## config.mk

```make
export PLATFORM = asap7
export DESIGN_NAME = out_packing
export DESIGN_NICKNAME = d
export VERILOG_FILES = /design/src/rtl/out_packing.sv
export SDC_FILE = /design/constraint.sdc
export NUM_CORES = 1
export LEC_CHECK = 0
export BUFFER_PORTS_ARGS = -buffer_cell BUFx2_ASAP7_75t_R
export CAP_MARGIN = 10
export CORE_AREA = 0.5 0.5 9.5 9.7
export CORNER = TC
export CTS_BUF_LIST = BUFx8_ASAP7_75t_R
export DETAILED_ROUTE_END_ITERATION = 8
export DIE_AREA = 0 0 10 10.2
export PLACE_DENSITY = 0.67
export SLEW_MARGIN = 0
export SYNTH_ARGS = -nofsm -noshare
export SYNTH_HDL_FRONTEND = slang
export SYNTH_SLANG_ARGS = --single-unit
```

## constraint.sdc

```tcl
# times in ps, capacitances in fF
create_clock -name clk -period 390 [get_ports clk]
set_input_delay 78 -clock clk [delete_from_list [all_inputs] [get_ports clk]]
set_output_delay 78 -clock clk [all_outputs]
set_load 2 [all_outputs]
```

## src/rtl/out_packing.sv

```systemverilog
// BFloat16 result packer: normalise, round-to-nearest-even, saturate/flush, pack.
// Two register stages with valid/ready on both sides; a stalled output freezes stage 2 and an occupied stage 1.
module out_packing #(
   parameter int BIAS = 127
) (
   input  logic        clk,
   input  logic        rst_n,
   input  logic        in_valid,
   output logic        in_ready,
   input  logic        s_in,
   input  logic [8:0]  exp_sum,
   input  logic [15:0] prod,
   input  logic        zero_in,
   output logic        out_valid,
   input  logic        out_ready,
   output logic [15:0] result,
   output logic        ovf,
   output logic        unf
);

   localparam logic [10:0] L_BIAS = 11'(BIAS);

   logic        w_ld1;
   logic        w_ld2;
   logic        w_hi;
   logic [6:0]  w_m;
   logic        w_g;
   logic        w_st;
   logic [10:0] w_e;
   logic        w_inc;

   logic        r_s1_vld;
   logic        r_s;
   logic        r_zero;
   logic [6:0]  r_m;
   logic [10:0] r_e;
   logic        r_inc;

   logic        r_out_vld;
   logic [15:0] r_result;
   logic        r_ovf;
   logic        r_unf;

   logic [7:0]         w_mr;
   logic signed [10:0] w_e2;
   logic [15:0]        w_res;
   logic               w_ovf;
   logic               w_unf;

   assign w_ld2    = !r_out_vld | out_ready;
   assign w_ld1    = !r_s1_vld | w_ld2;
   assign in_ready = w_ld1;

   // Product lies in [1,4): bit 15 set means one extra position of exponent.
   assign w_hi  = prod[15];
   assign w_m   = w_hi ? prod[14:8] : prod[13:7];
   assign w_g   = w_hi ? prod[7]    : prod[6];
   assign w_st  = w_hi ? |prod[6:0] : |prod[5:0];
   assign w_e   = {2'b00, exp_sum} - L_BIAS + {10'd0, w_hi};
   assign w_inc = w_g & (w_st | w_m[0]);

   always_ff @(posedge clk or negedge rst_n) begin
      if (!rst_n) begin
         r_s1_vld <= 1'b0;
         r_s      <= 1'b0;
         r_zero   <= 1'b0;
         r_m      <= 7'd0;
         r_e      <= 11'd0;
         r_inc    <= 1'b0;
      end else if (w_ld1) begin
         r_s1_vld <= in_valid;
         if (in_valid) begin
            r_s    <= s_in;
            r_zero <= zero_in;
            r_m    <= w_m;
            r_e    <= w_e;
            r_inc  <= w_inc;
         end
      end
   end

   // A mantissa carry-out leaves the 7 fraction bits at zero and bumps the exponent.
   assign w_mr = {1'b0, r_m} + {7'd0, r_inc};
   assign w_e2 = $signed(r_e + {10'd0, w_mr[7]});

   always_comb begin
      w_res = {r_s, r_e[7:0] + {7'd0, w_mr[7]}, w_mr[6:0]};
      w_ovf = 1'b0;
      w_unf = 1'b0;
      if (r_zero) begin
         w_res = {r_s, 15'h0000};
      end else if (w_e2 >= 11'sd255) begin
         w_res = {r_s, 8'hFF, 7'h00};
         w_ovf = 1'b1;
      end else if (w_e2 <= 11'sd0) begin
         w_res = {r_s, 15'h0000};
         w_unf = 1'b1;
      end
   end

   always_ff @(posedge clk or negedge rst_n) begin
      if (!rst_n) begin
         r_out_vld <= 1'b0;
         r_result  <= 16'h0000;
         r_ovf     <= 1'b0;
         r_unf     <= 1'b0;
      end else if (w_ld2) begin
         r_out_vld <= r_s1_vld;
         if (r_s1_vld) begin
            r_result <= w_res;
            r_ovf    <= w_ovf;
            r_unf    <= w_unf;
         end
      end
   end

   assign out_valid = r_out_vld;
   assign result    = r_result;
   assign ovf       = r_ovf;
   assign unf       = r_unf;

endmodule
```

==> flow_metrics.py, run 1 <==
metrics = {
    "outcome": {
        "status": "finished clean",
    },
    "global_routing": {
        "grt_first_pass_wirelength_um": 955,
        "gr-usage-all-layers_pct": 7.268,
        "first_global_vias": 2273,
        "grt-ovfl-total": 0,
        "grt_max_degree": 41,
    },
    "yosys": {
        "synthesis.area_um2": 35.36,
        "synth.area.top_cells": "DFFASRHQNx1 43%, XOR2x2 4.5%, INVx1 4.2%",
        "avgSynthCellArea_um2": 0.1473,
        "yosys.area.top_type": "DFFASRHQNx1",
        "yosysSeqAreaShare_pct": 42.89,
        "synth-seq-cells": 40,
        "syn_inst": 240,
        "ys_types": 37,
        "synth_top_area_share_pct": 42.89,
        "ys_warn_count": 1,
    },
    "setup_path": {
        "crit_top_cell": "OR3x1",
        "endpoint_kind": "register",
        "worstPathArrival_ps": 386,
        "slowest_delay_ps": 78,
        "worstReg2RegStart": "r_m[5]$_DFFE_PN0P_",
        "r2r-end": "result[8]$_DFFE_PN0P_",
        "regToRegSetupSlack_ps": 34,
        "crit_buf_inv": 0,
        "critPathMaxFanout": 12,
        "crit_required_ps": 420,
        "criticalPathCategory": "register to register",
        "cp.depth": 6,
        "rr_worst_depth": 6,
        "path_delay_family": "simple AND/OR/NAND/NOR gates",
        "critPathLaunch": "r_m[5]$_DFFE_PN0P_",
        "crit_chain": "OR5x1, OR3x1, OR3x1, AND4x2, NOR3x2, AO221x2",
        "critPathLaunchType": "register",
        "crit_slowest_cell": "OR5x1",
    },
    "final_layout": {
        "layout-drive-gt1-share_pct": 39.22,
        "nNetsFinal": 365,
        "stdcell_area_um2": 43.39,
        "layout_commonest_cell": "BUFx2",
        "final_cell_mix": "50 x BUFx2, 40 x DFFASRHQNx1, 40 x TIEHIx1",
        "area_growth_pct": 22.72,
        "stdcell_count": 400,
        "num_antenna_cells": 0,
    },
    "clock_tree": {
        "insertion_delay_ps": 48,
        "h-tree-depth": 2,
        "cts_tree": "built",
        "root_buffer": "BUFx8",
        "clk_path_buf_depth": 2,
        "postCtsSetupBuffers": 0,
        "postCtsResizedCells": 0,
        "clock-sinks": 40,
        "clkTransAtPathRegs_ps": 16,
        "hold_buffers": 0,
        "cts_made_buffers": 5,
    },
    "placement": {
        "postPlaceCellArea_um2": 42.22,
        "place.detailed.hpwl_um": 466.6,
        "globalplace.congestion": 0.5598,
        "dp.cells": 392,
        "portBuffers": 50,
    },
    "min_path": {
        "worstHoldPathType": "input pin to register",
        "holdCritStartpoint": "out_ready",
        "min_to": "out_valid$_DFFE_PN0P_",
        "hold_depth": 2,
    },
    "sta": {
        "slew_violations": 0,
        "finClkSkew_ps": 2.395,
        "tns_ps": 0,
        "setup_viol": 0,
        "finalHoldViolations": 0,
        "finalCriticalPeriod_ps": 356.3,
        "clock.fmax_ghz": 2.807,
        "slew_headroom_pct": 45.56,
        "period_share_pct": 91.35,
        "rsz0062_at_grt": "false",
        "tightest_slew_ps": 174.2,
    },
    "floorplan": {
        "dieArea_um2": 102.0,
        "rows": 33,
        "io_pins": 51,
        "die_w_um": 10,
        "die_h_um": 10.20,
        "initial_utilization_pct": 44.54,
        "coreArea_um2": 79.39,
    },
    "pwr": {
        "p_leak_nw": 27.82,
        "ir_worst_vdd_uv": 2310,
        "power_density_nw_per_um2": 8413,
    },
    "routing": {
        "firstDrtPassIters": 4,
        "antenna_left": 0,
        "wl_per_cell_um": 1.408,
        "drt_iter0_drc": 33,
        "via_per_inst": 6.095,
        "vias": 2438,
        "routed_wl_um": 563,
        "drc": 0,
    },
    "flow_run": {
        "maxCapViolations": 0,
    },
}
synth_stat cells:
cell	number
AND5x1	2
AOI21x1	12
OA31x2	2
NOR3x2	2
OA22x2	1
BUFx3	1
AND4x2	2
OR5x1	2
AO221x2	6
OR2x2	4
AND2x2	4
NAND2x1	15
FAx1	1
NOR2x1	11
AOI211x1	1
OR3x1	12
OR3x2	1
INVx2	1
AND4x1	2
INVx1	34
DFFASRHQNx1	40
BUFx2	6
OAI22x1	1
OAI21x1	8
OR4x1	2
AND3x1	6
XOR2x2	10
OA21x2	13
AO221x1	1
NOR3x1	1
TIEHIx1	1
OA211x2	10
XNOR2x2	3
AO21x1	11
BUFx6f	4
AO32x2	6
AO32x1	1
flip-flops by register name, summed over array words and instances, names as in the netlist:
| signal | flops |
|---|---|
| unf | 1 |
| r_inc | 1 |
| result | 16 |
| r_s | 1 |
| r_zero | 1 |
| out_valid | 1 |
| r_m | 7 |
| r_s1_vld | 1 |
| ovf | 1 |
| r_e | 10 |
area by class of cell:
class / instances / area [µm²]
flip-flops and latches: 40 / 15.16
repair buffers: 58 / 4.345
clock inverters: 2 / 0.1166
fillers: 446 / 36.00
inverters: 35 / 1.545
tie cells: 40 / 1.750
clock buffers: 6 / 1.050
well taps: 66 / 1.925
multi-input cells: 153 / 17.50
metal layers:
layer | routed length, µm | GRT usage, %
M7 | 0 | 0
M6 | 0 | 0
M5 | 21 | 2.693
M4 | 36 | 1.726
M3 | 279 | 14.84
M2 | 225 | 16.22
report_power, final:
group	switching [mW]	internal (mW)
clock network	0.0399	0.0534
logic	0.0647	0.0622
registers	0.0143	0.131
worst max path at each step:
stage	to
detailed placement	result[9]$_DFFE_PN0P_
finish	result[8]$_DFFE_PN0P_
global placement	result[9]$_DFFE_PN0P_
CTS	result[9]$_DFFE_PN0P_
global route	result[10]$_DFFE_PN0P_
floorplan	result[10]$_DFFE_PN0P_
kinds of logic (layout without fill, tap and decap cells):
logic type	after synthesis	count (layout)	synth area share, %
buf+inv	46	101	7.505
compound gates	73	73	24.62
simple gates	66	66	18.39
fa+ha+maj	1	1	0.5773
flops	40	40	42.89
xor+xnor	13	13	5.897
other cells	1	40	0.1237
per-stage QoR:
| stage | total power, mW | setup slack, ps | hold WS, ps | util [%] |
|---|---|---|---|---|
| after floorplan | 0.2431 | 53.11 | 55.39 | - |
| after global placement | 0.2739 | 42.56 | 58.07 | 53.19 |
| after detailed placement | 0.2752 | 37.29 | 58.42 | 53.19 |
| after CTS | 0.3672 | 35.01 | 42.17 | 54.66 |
| after global routing | 0.3777 | 26.47 | 42.14 | 54.66 |
| final | 0.3650 | 33.72 | 42.92 | 54.66 |
Note: power is estimated with default switching activity, not from simulation.
==> run 2, diff against run 1 <==
Settings changed: PLACE_DENSITY 0.67 to 0.69.
Clock period 390 ps to 300 ps, I/O delays scaled along.
==> flow_metrics.py, run 2 (synthesis results as in run 1) <==
metrics = {
    "outcome": {
        "status": "finished, violations left",
        "violations": "negative setup slack",
    },
    "final_layout": {
        "layout_commonest_cell": "BUFx2",
        "utilization_pct": 57.92,
        "largest_register_ffs": 16,
        "nNetsFinal": 392,
        "layout-drive-gt1-share_pct": 43.21,
        "final_cell_mix": "50 x BUFx2, 40 x DFFASRHQNx1, 40 x TIEHIx1",
        "area_growth_pct": 30.06,
        "stdcell_count": 427,
        "num_antenna_cells": 0,
    },
    "sta": {
        "finalCriticalPeriod_ps": 311.3,
        "fin_ws_ps": -11.30,
        "tightest_slew_ps": 170.7,
        "slew_violations": 0,
        "finalHoldViolations": 0,
        "setup_viol": 16,
        "clock.fmax_ghz": 3.212,
        "finClkSkew_ps": 2.286,
        "rsz0062_at_grt": "true",
        "slew_headroom_pct": 46.66,
        "period_share_pct": 103.8,
        "holdWs_ps": 25.10,
    },
    "global_routing": {
        "grt-ovfl-total": 0,
        "gr-usage-all-layers_pct": 7.896,
        "grt_first_pass_wirelength_mm": 1.032,
        "first_global_vias": 2410,
        "grt_max_degree": 41,
    },
    "setup_path": {
        "slowest_delay_ps": 61,
        "crit_chain": "OR5x1, BUFx3, OA31x2, OA211x2, AND4x2, NOR3x2, AO32x2",
        "critPathMaxFanout": 6,
        "crit_slowest_cell": "OR5x1",
        "criticalPathCategory": "register to register",
        "endpoint_kind": "register",
        "worstPathArrival_ps": 341,
        "crit_required_ps": 330,
        "critPathLaunchType": "register",
    },
    "routing": {
        "via_per_inst": 5.845,
        "routed_wl_um": 603,
        "antenna_left": 0,
        "routed.top_layer": "M5",
        "drt-m2-wl_um": 233,
        "drt_iter0_drc": 38,
        "firstDrtPassIters": 3,
        "wl_per_cell_um": 1.412,
        "drc": 0,
        "vias": 2496,
        "wl_m3_um": 304,
        "wl_m4_um": 37,
    },
    "clock_tree": {
        "clkTransAtPathRegs_ps": 15,
        "clk_path_buf_depth": 2,
        "insertion_delay_ps": 48,
        "hold_buffers": 0,
        "cts_tree": "built",
        "root_buffer": "BUFx8",
        "clock-sinks": 40,
        "cts_made_buffers": 5,
        "h-tree-depth": 2,
    },
    "floorplan": {
        "io_pins": 51,
        "die_w_um": 10,
        "die_h_um": 10.20,
        "rows": 33,
        "dieArea_um2": 102.0,
        "initial_utilization_pct": 44.54,
        "coreArea_um2": 79.39,
    },
    "placement": {
        "dp.cells": 416,
        "globalplace.congestion": 0.5702,
        "place.detailed.hpwl_um": 491.1,
        "portBuffers": 50,
    },
    "flow_run": {
        "maxCapViolations": 0,
    },
    "pwr": {
        "ir_worst_vdd_uv": 2874,
        "p_leak_nw": 31.90,
        "power_density_nw_per_um2": 10710,
    },
    "min_path": {
        "worstHoldPathType": "input pin to register",
    },
}
## run 2: worst max-delay path: cells and delay by family (launching register included)
family                 cells  cell delay [ps]
AND/OR/NAND/NOR            3              113
flip-flops                 1               60
AO/OA/AOI/OAI              3               90
buffers and inverters      1               29
## run 2: report_power, final
part           leakage [nW]  internal, mW  switching, mW
sequential             6.97         0.170         0.0141
clock                  1.48        0.0690         0.0509
combinational          23.4        0.0949         0.0937
## run 2: per-layer routing
layer  track usage, %  up-vias
M4              1.525       29
M1                  -     1031
M7                  0        -
M6                  0        0
M3              16.57      107
M5              3.035        0
M2              17.32     1329
## run 2: layout make-up
class | instances | area [µm²]
clock inverters | 2 | 0.08748
flip-flops and latches | 40 | 15.16
inverters | 35 | 1.545
clock buffers | 6 | 1.050
fillers | 437 | 33.40
multi-input cells | 154 | 17.79
tie cells | 40 | 1.750
well taps | 66 | 1.925
repair buffers | 84 | 6.678
## run 2: through the flow
step	setup TNS, ps	power (mW)	setup WS, ps	cell area (µm²)
global route	-307.5	0.5089	-22.32	45.99
finish	-144.5	0.4923	-11.30	45.99
global placement	-135.0	0.3706	-12.20	44.32
detailed placement	-207.1	0.3733	-17.58	44.32
floorplan	-432.8	0.3160	-34.36	37.06
CTS	-173.6	0.4940	-12.55	45.90
## run 2: final timing paths
check / endpoint / slack, ps / startpoint / cells past startpoint
max in group asynchronous: result[3]$_DFFE_PN0P_ / 223 / rst_n / 1
max reg2reg: result[5]$_DFFE_PN0P_ / -11 / r_m[6]$_DFFE_PN0P_ / 7
min: out_valid$_DFFE_PN0P_ / 25 / out_ready / 2
min in group asynchronous: r_m[6]$_DFFE_PN0P_ / 42 / rst_n / 1
min reg2reg: unf$_DFFE_PN0P_ / 58 / unf$_DFFE_PN0P_ / 1
max: result[5]$_DFFE_PN0P_ / -11 / r_m[6]$_DFFE_PN0P_ / 7
## run 2: repair_timing
item                       CTS  global route
pin swaps                   15             3
gates cloned                 1             0
hold endpoints to repair     0             0
setup buffers                1             1
gates resized for setup      2             0
setup endpoints to repair   16            17
==> run 3, diff against run 2 <==
Settings changed: ABC_AREA set to 1, CORE_AREA 0.5 0.5 9.5 9.7 to 0.5 0.5 10 10.2, DIE_AREA 0 0 10 10.2 to 0 0 10.5 10.7, HOLD_SLACK_MARGIN set to 3.0, PLACE_DENSITY 0.69 to 0.68.
==> flow_metrics.py, run 3 <==
metrics = {
    "outcome": {
        "status": "finished, violations left",
        "violations": "negative setup slack",
    },
    "yosys": {
        "synth-seq-cells": 40,
        "ys.flop_type": "DFFASRHQNx1",
        "synth.area.top_cells": "DFFASRHQNx1 39%, NOR2x1 10%, OAI21x1 6.3%",
        "syn_inst": 293,
        "synth_common_cells": "49 x INVx1, 45 x NOR2x1, 40 x DFFASRHQNx1",
        "avgSynthCellArea_um2": 0.1329,
        "ys_types": 32,
        "yosys.area.top_type": "DFFASRHQNx1",
        "synth_most_common_cell": "INVx1",
        "postSynth.asyncResetShare_pct": 100.0,
        "yosysSeqAreaShare_pct": 38.94,
        "synth_top_area_share_pct": 38.94,
        "synthesis.area_um2": 38.94,
        "ys_warn_count": 1,
    },
    "sta": {
        "slew_headroom_pct": 46.99,
        "slew_violations": 0,
        "rsz0062_at_grt": "true",
        "finalCriticalPeriod_ps": 336.4,
        "tightest_slew_ps": 169.6,
        "fin_ws_ps": -36.41,
        "finClkSkew_ps": 2.399,
        "period_share_pct": 112.1,
        "setup_viol": 17,
        "clock.fmax_ghz": 2.973,
        "finalHoldViolations": 0,
    },
    "placement": {
        "dp.cells": 494,
        "globalplace.congestion": 0.5417,
        "portBuffers": 50,
        "place.detailed.hpwl_um": 502.9,
    },
    "final_layout": {
        "area_growth_pct": 34.26,
        "utilization_pct": 58.55,
        "layout-drive-gt1-share_pct": 36.51,
        "largest_register_ffs": 16,
        "nNetsFinal": 472,
        "num_antenna_cells": 0,
        "final_cell_mix": "54 x BUFx3, 50 x BUFx2, 49 x INVx1",
        "layout_commonest_cell": "BUFx3",
        "stdcell_count": 511,
    },
    "floorplan": {
        "io_pins": 51,
        "rows": 35,
        "die_h_um": 10.70,
        "dieArea_um2": 112.4,
        "coreArea_um2": 89.30,
        "initial_utilization_pct": 43.61,
        "die_w_um": 10.50,
    },
    "setup_path": {
        "crit_required_ps": 342,
        "criticalPathCategory": "register to register",
        "worstPathArrival_ps": 379,
        "critPathLaunchType": "register",
        "critPathMaxFanout": 7,
        "endpoint_kind": "register",
    },
    "global_routing": {
        "grt-ovfl-total": 0,
        "grt_first_pass_wirelength_mm": 1.100,
        "grt_max_degree": 41,
        "gr-usage-all-layers_pct": 7.370,
        "first_global_vias": 2732,
    },
    "min_path": {
        "worstHoldPathType": "input pin to register",
    },
    "clock_tree": {
        "cts_made_buffers": 5,
        "clk_path_buf_depth": 2,
        "clkTransAtPathRegs_ps": 16,
        "insertion_delay_ps": 48,
        "root_buffer": "BUFx8",
        "clock-sinks": 40,
        "hold_buffers": 0,
        "h-tree-depth": 2,
        "cts_tree": "built",
    },
    "routing": {
        "drc": 0,
        "wl_m4_um": 33,
        "antenna_left": 0,
        "vias": 2754,
        "drt-m2-wl_um": 250,
        "firstDrtPassIters": 2,
        "drt_iter0_drc": 45,
        "wl_m3_um": 324,
        "via_per_inst": 5.389,
        "routed_wl_um": 625,
        "wl_per_cell_um": 1.223,
    },
    "pwr": {
        "p_leak_nw": 37.59,
        "ir_worst_vdd_uv": 3550,
        "power_density_nw_per_um2": 9765,
    },
    "flow_run": {
        "maxCapViolations": 0,
    },
}
[run 3: cell count changes in the layout (fill, tap and decap cells not counted), sizes merged, moves of 10 or more]
cell   before  now
BUF        90  112
OR3        13    2
INV        37   54
AO21       11   27
NAND2      15   29
NOR2       11   47
OA211      10    0
OAI21       8   21
[run 3: path summary, 6_finish.rpt]
path                                              end  cells past startpoint  slack, ps              start
worst max-delay path            result[6]$_DFFE_PN0P_                     12        -36  r_inc$_DFFE_PN0P_
worst min-delay path            out_valid$_DFFE_PN0P_                      2         23          out_ready
worst max register to register  result[6]$_DFFE_PN0P_                     12        -36  r_inc$_DFFE_PN0P_
worst min register to register        unf$_DFFE_PN0P_                      1         58    unf$_DFFE_PN0P_
max in group asynchronous       result[9]$_DFFE_PN0P_                      1        224              rst_n
min in group asynchronous          r_m[5]$_DFFE_PN0P_                      1         41              rst_n
[run 3: layout make-up]
| type | count | area [µm²] |
|---|---|---|
| well taps | 70 | 2.041 |
| flip-flops and latches | 40 | 15.16 |
| clock buffers | 7 | 1.225 |
| clock inverters | 1 | 0.07290 |
| multi-input cells | 195 | 21.13 |
| inverters | 53 | 2.391 |
| fillers | 506 | 37.02 |
| repair buffers | 105 | 8.515 |
| tie cells | 40 | 1.750 |
[run 3: layer usage]
layer,track usage (%),share of wire (%),vias to the layer above
M1,-,-,1168
M2,16.58,40,1466
M3,15.38,52,94
M4,1.733,5.3,26
M5,2.175,2.7,0
M6,0,0,0
M7,0,0,-
[run 3: worst max-delay path: stages, from the launching register on]
cell,delay [ps]
DFFASRHQNx1,71
NOR2x2,20
NAND2x2,19
NOR2x2,22
NAND3x2,16
BUFx3,22
OAI21x1,17
NAND2x1,15
OR4x1,45
NAND2x2,29
INVx3,12
NAND2x2,25
OAI21x1,15
[run 3: timing repair]
item | 4_1_cts | 5_1_grt
pin swaps | 7 | 6
endpoints found under the hold margin | 0 | 0
gates cloned | 1 | 0
setup buffers | 4 | 4
setup endpoints to repair | 17 | 17
gates resized for setup | 1 | 1
[run 3: report_power, final]
part | total, mW | internal [mW] | switching (mW)
clock network | 0.134 | 0.0803 | 0.0537
registers | 0.176 | 0.156 | 0.0197
logic | 0.201 | 0.0965 | 0.104
[run 3: cell families after synthesis]
family	Yosys count	share of synthesized area [%]
other cells	1	0.1123
flops	40	38.94
buf+inv	58	7.076
fa+ha+maj	1	0.5241
xor+xnor	15	6.215
compound gates	75	20.52
simple gates	103	26.62
[run 3: through the flow]
stage                     worst slack [ps]  setup TNS [ps]  instance area [µm²]  hold WS [ps]  total power [mW]
after floorplan                     -53.20          -808.1                40.65         38.84            0.3065
after global placement              -33.21          -483.2                50.08         58.36            0.3717
after detailed placement            -37.18          -550.6                50.08         58.26            0.3738
after CTS                           -33.58          -504.3                51.88         23.35            0.5094
after global routing                -50.16          -804.5                52.28         21.75            0.5292
final                               -36.41          -571.1                52.28         23.04            0.5105
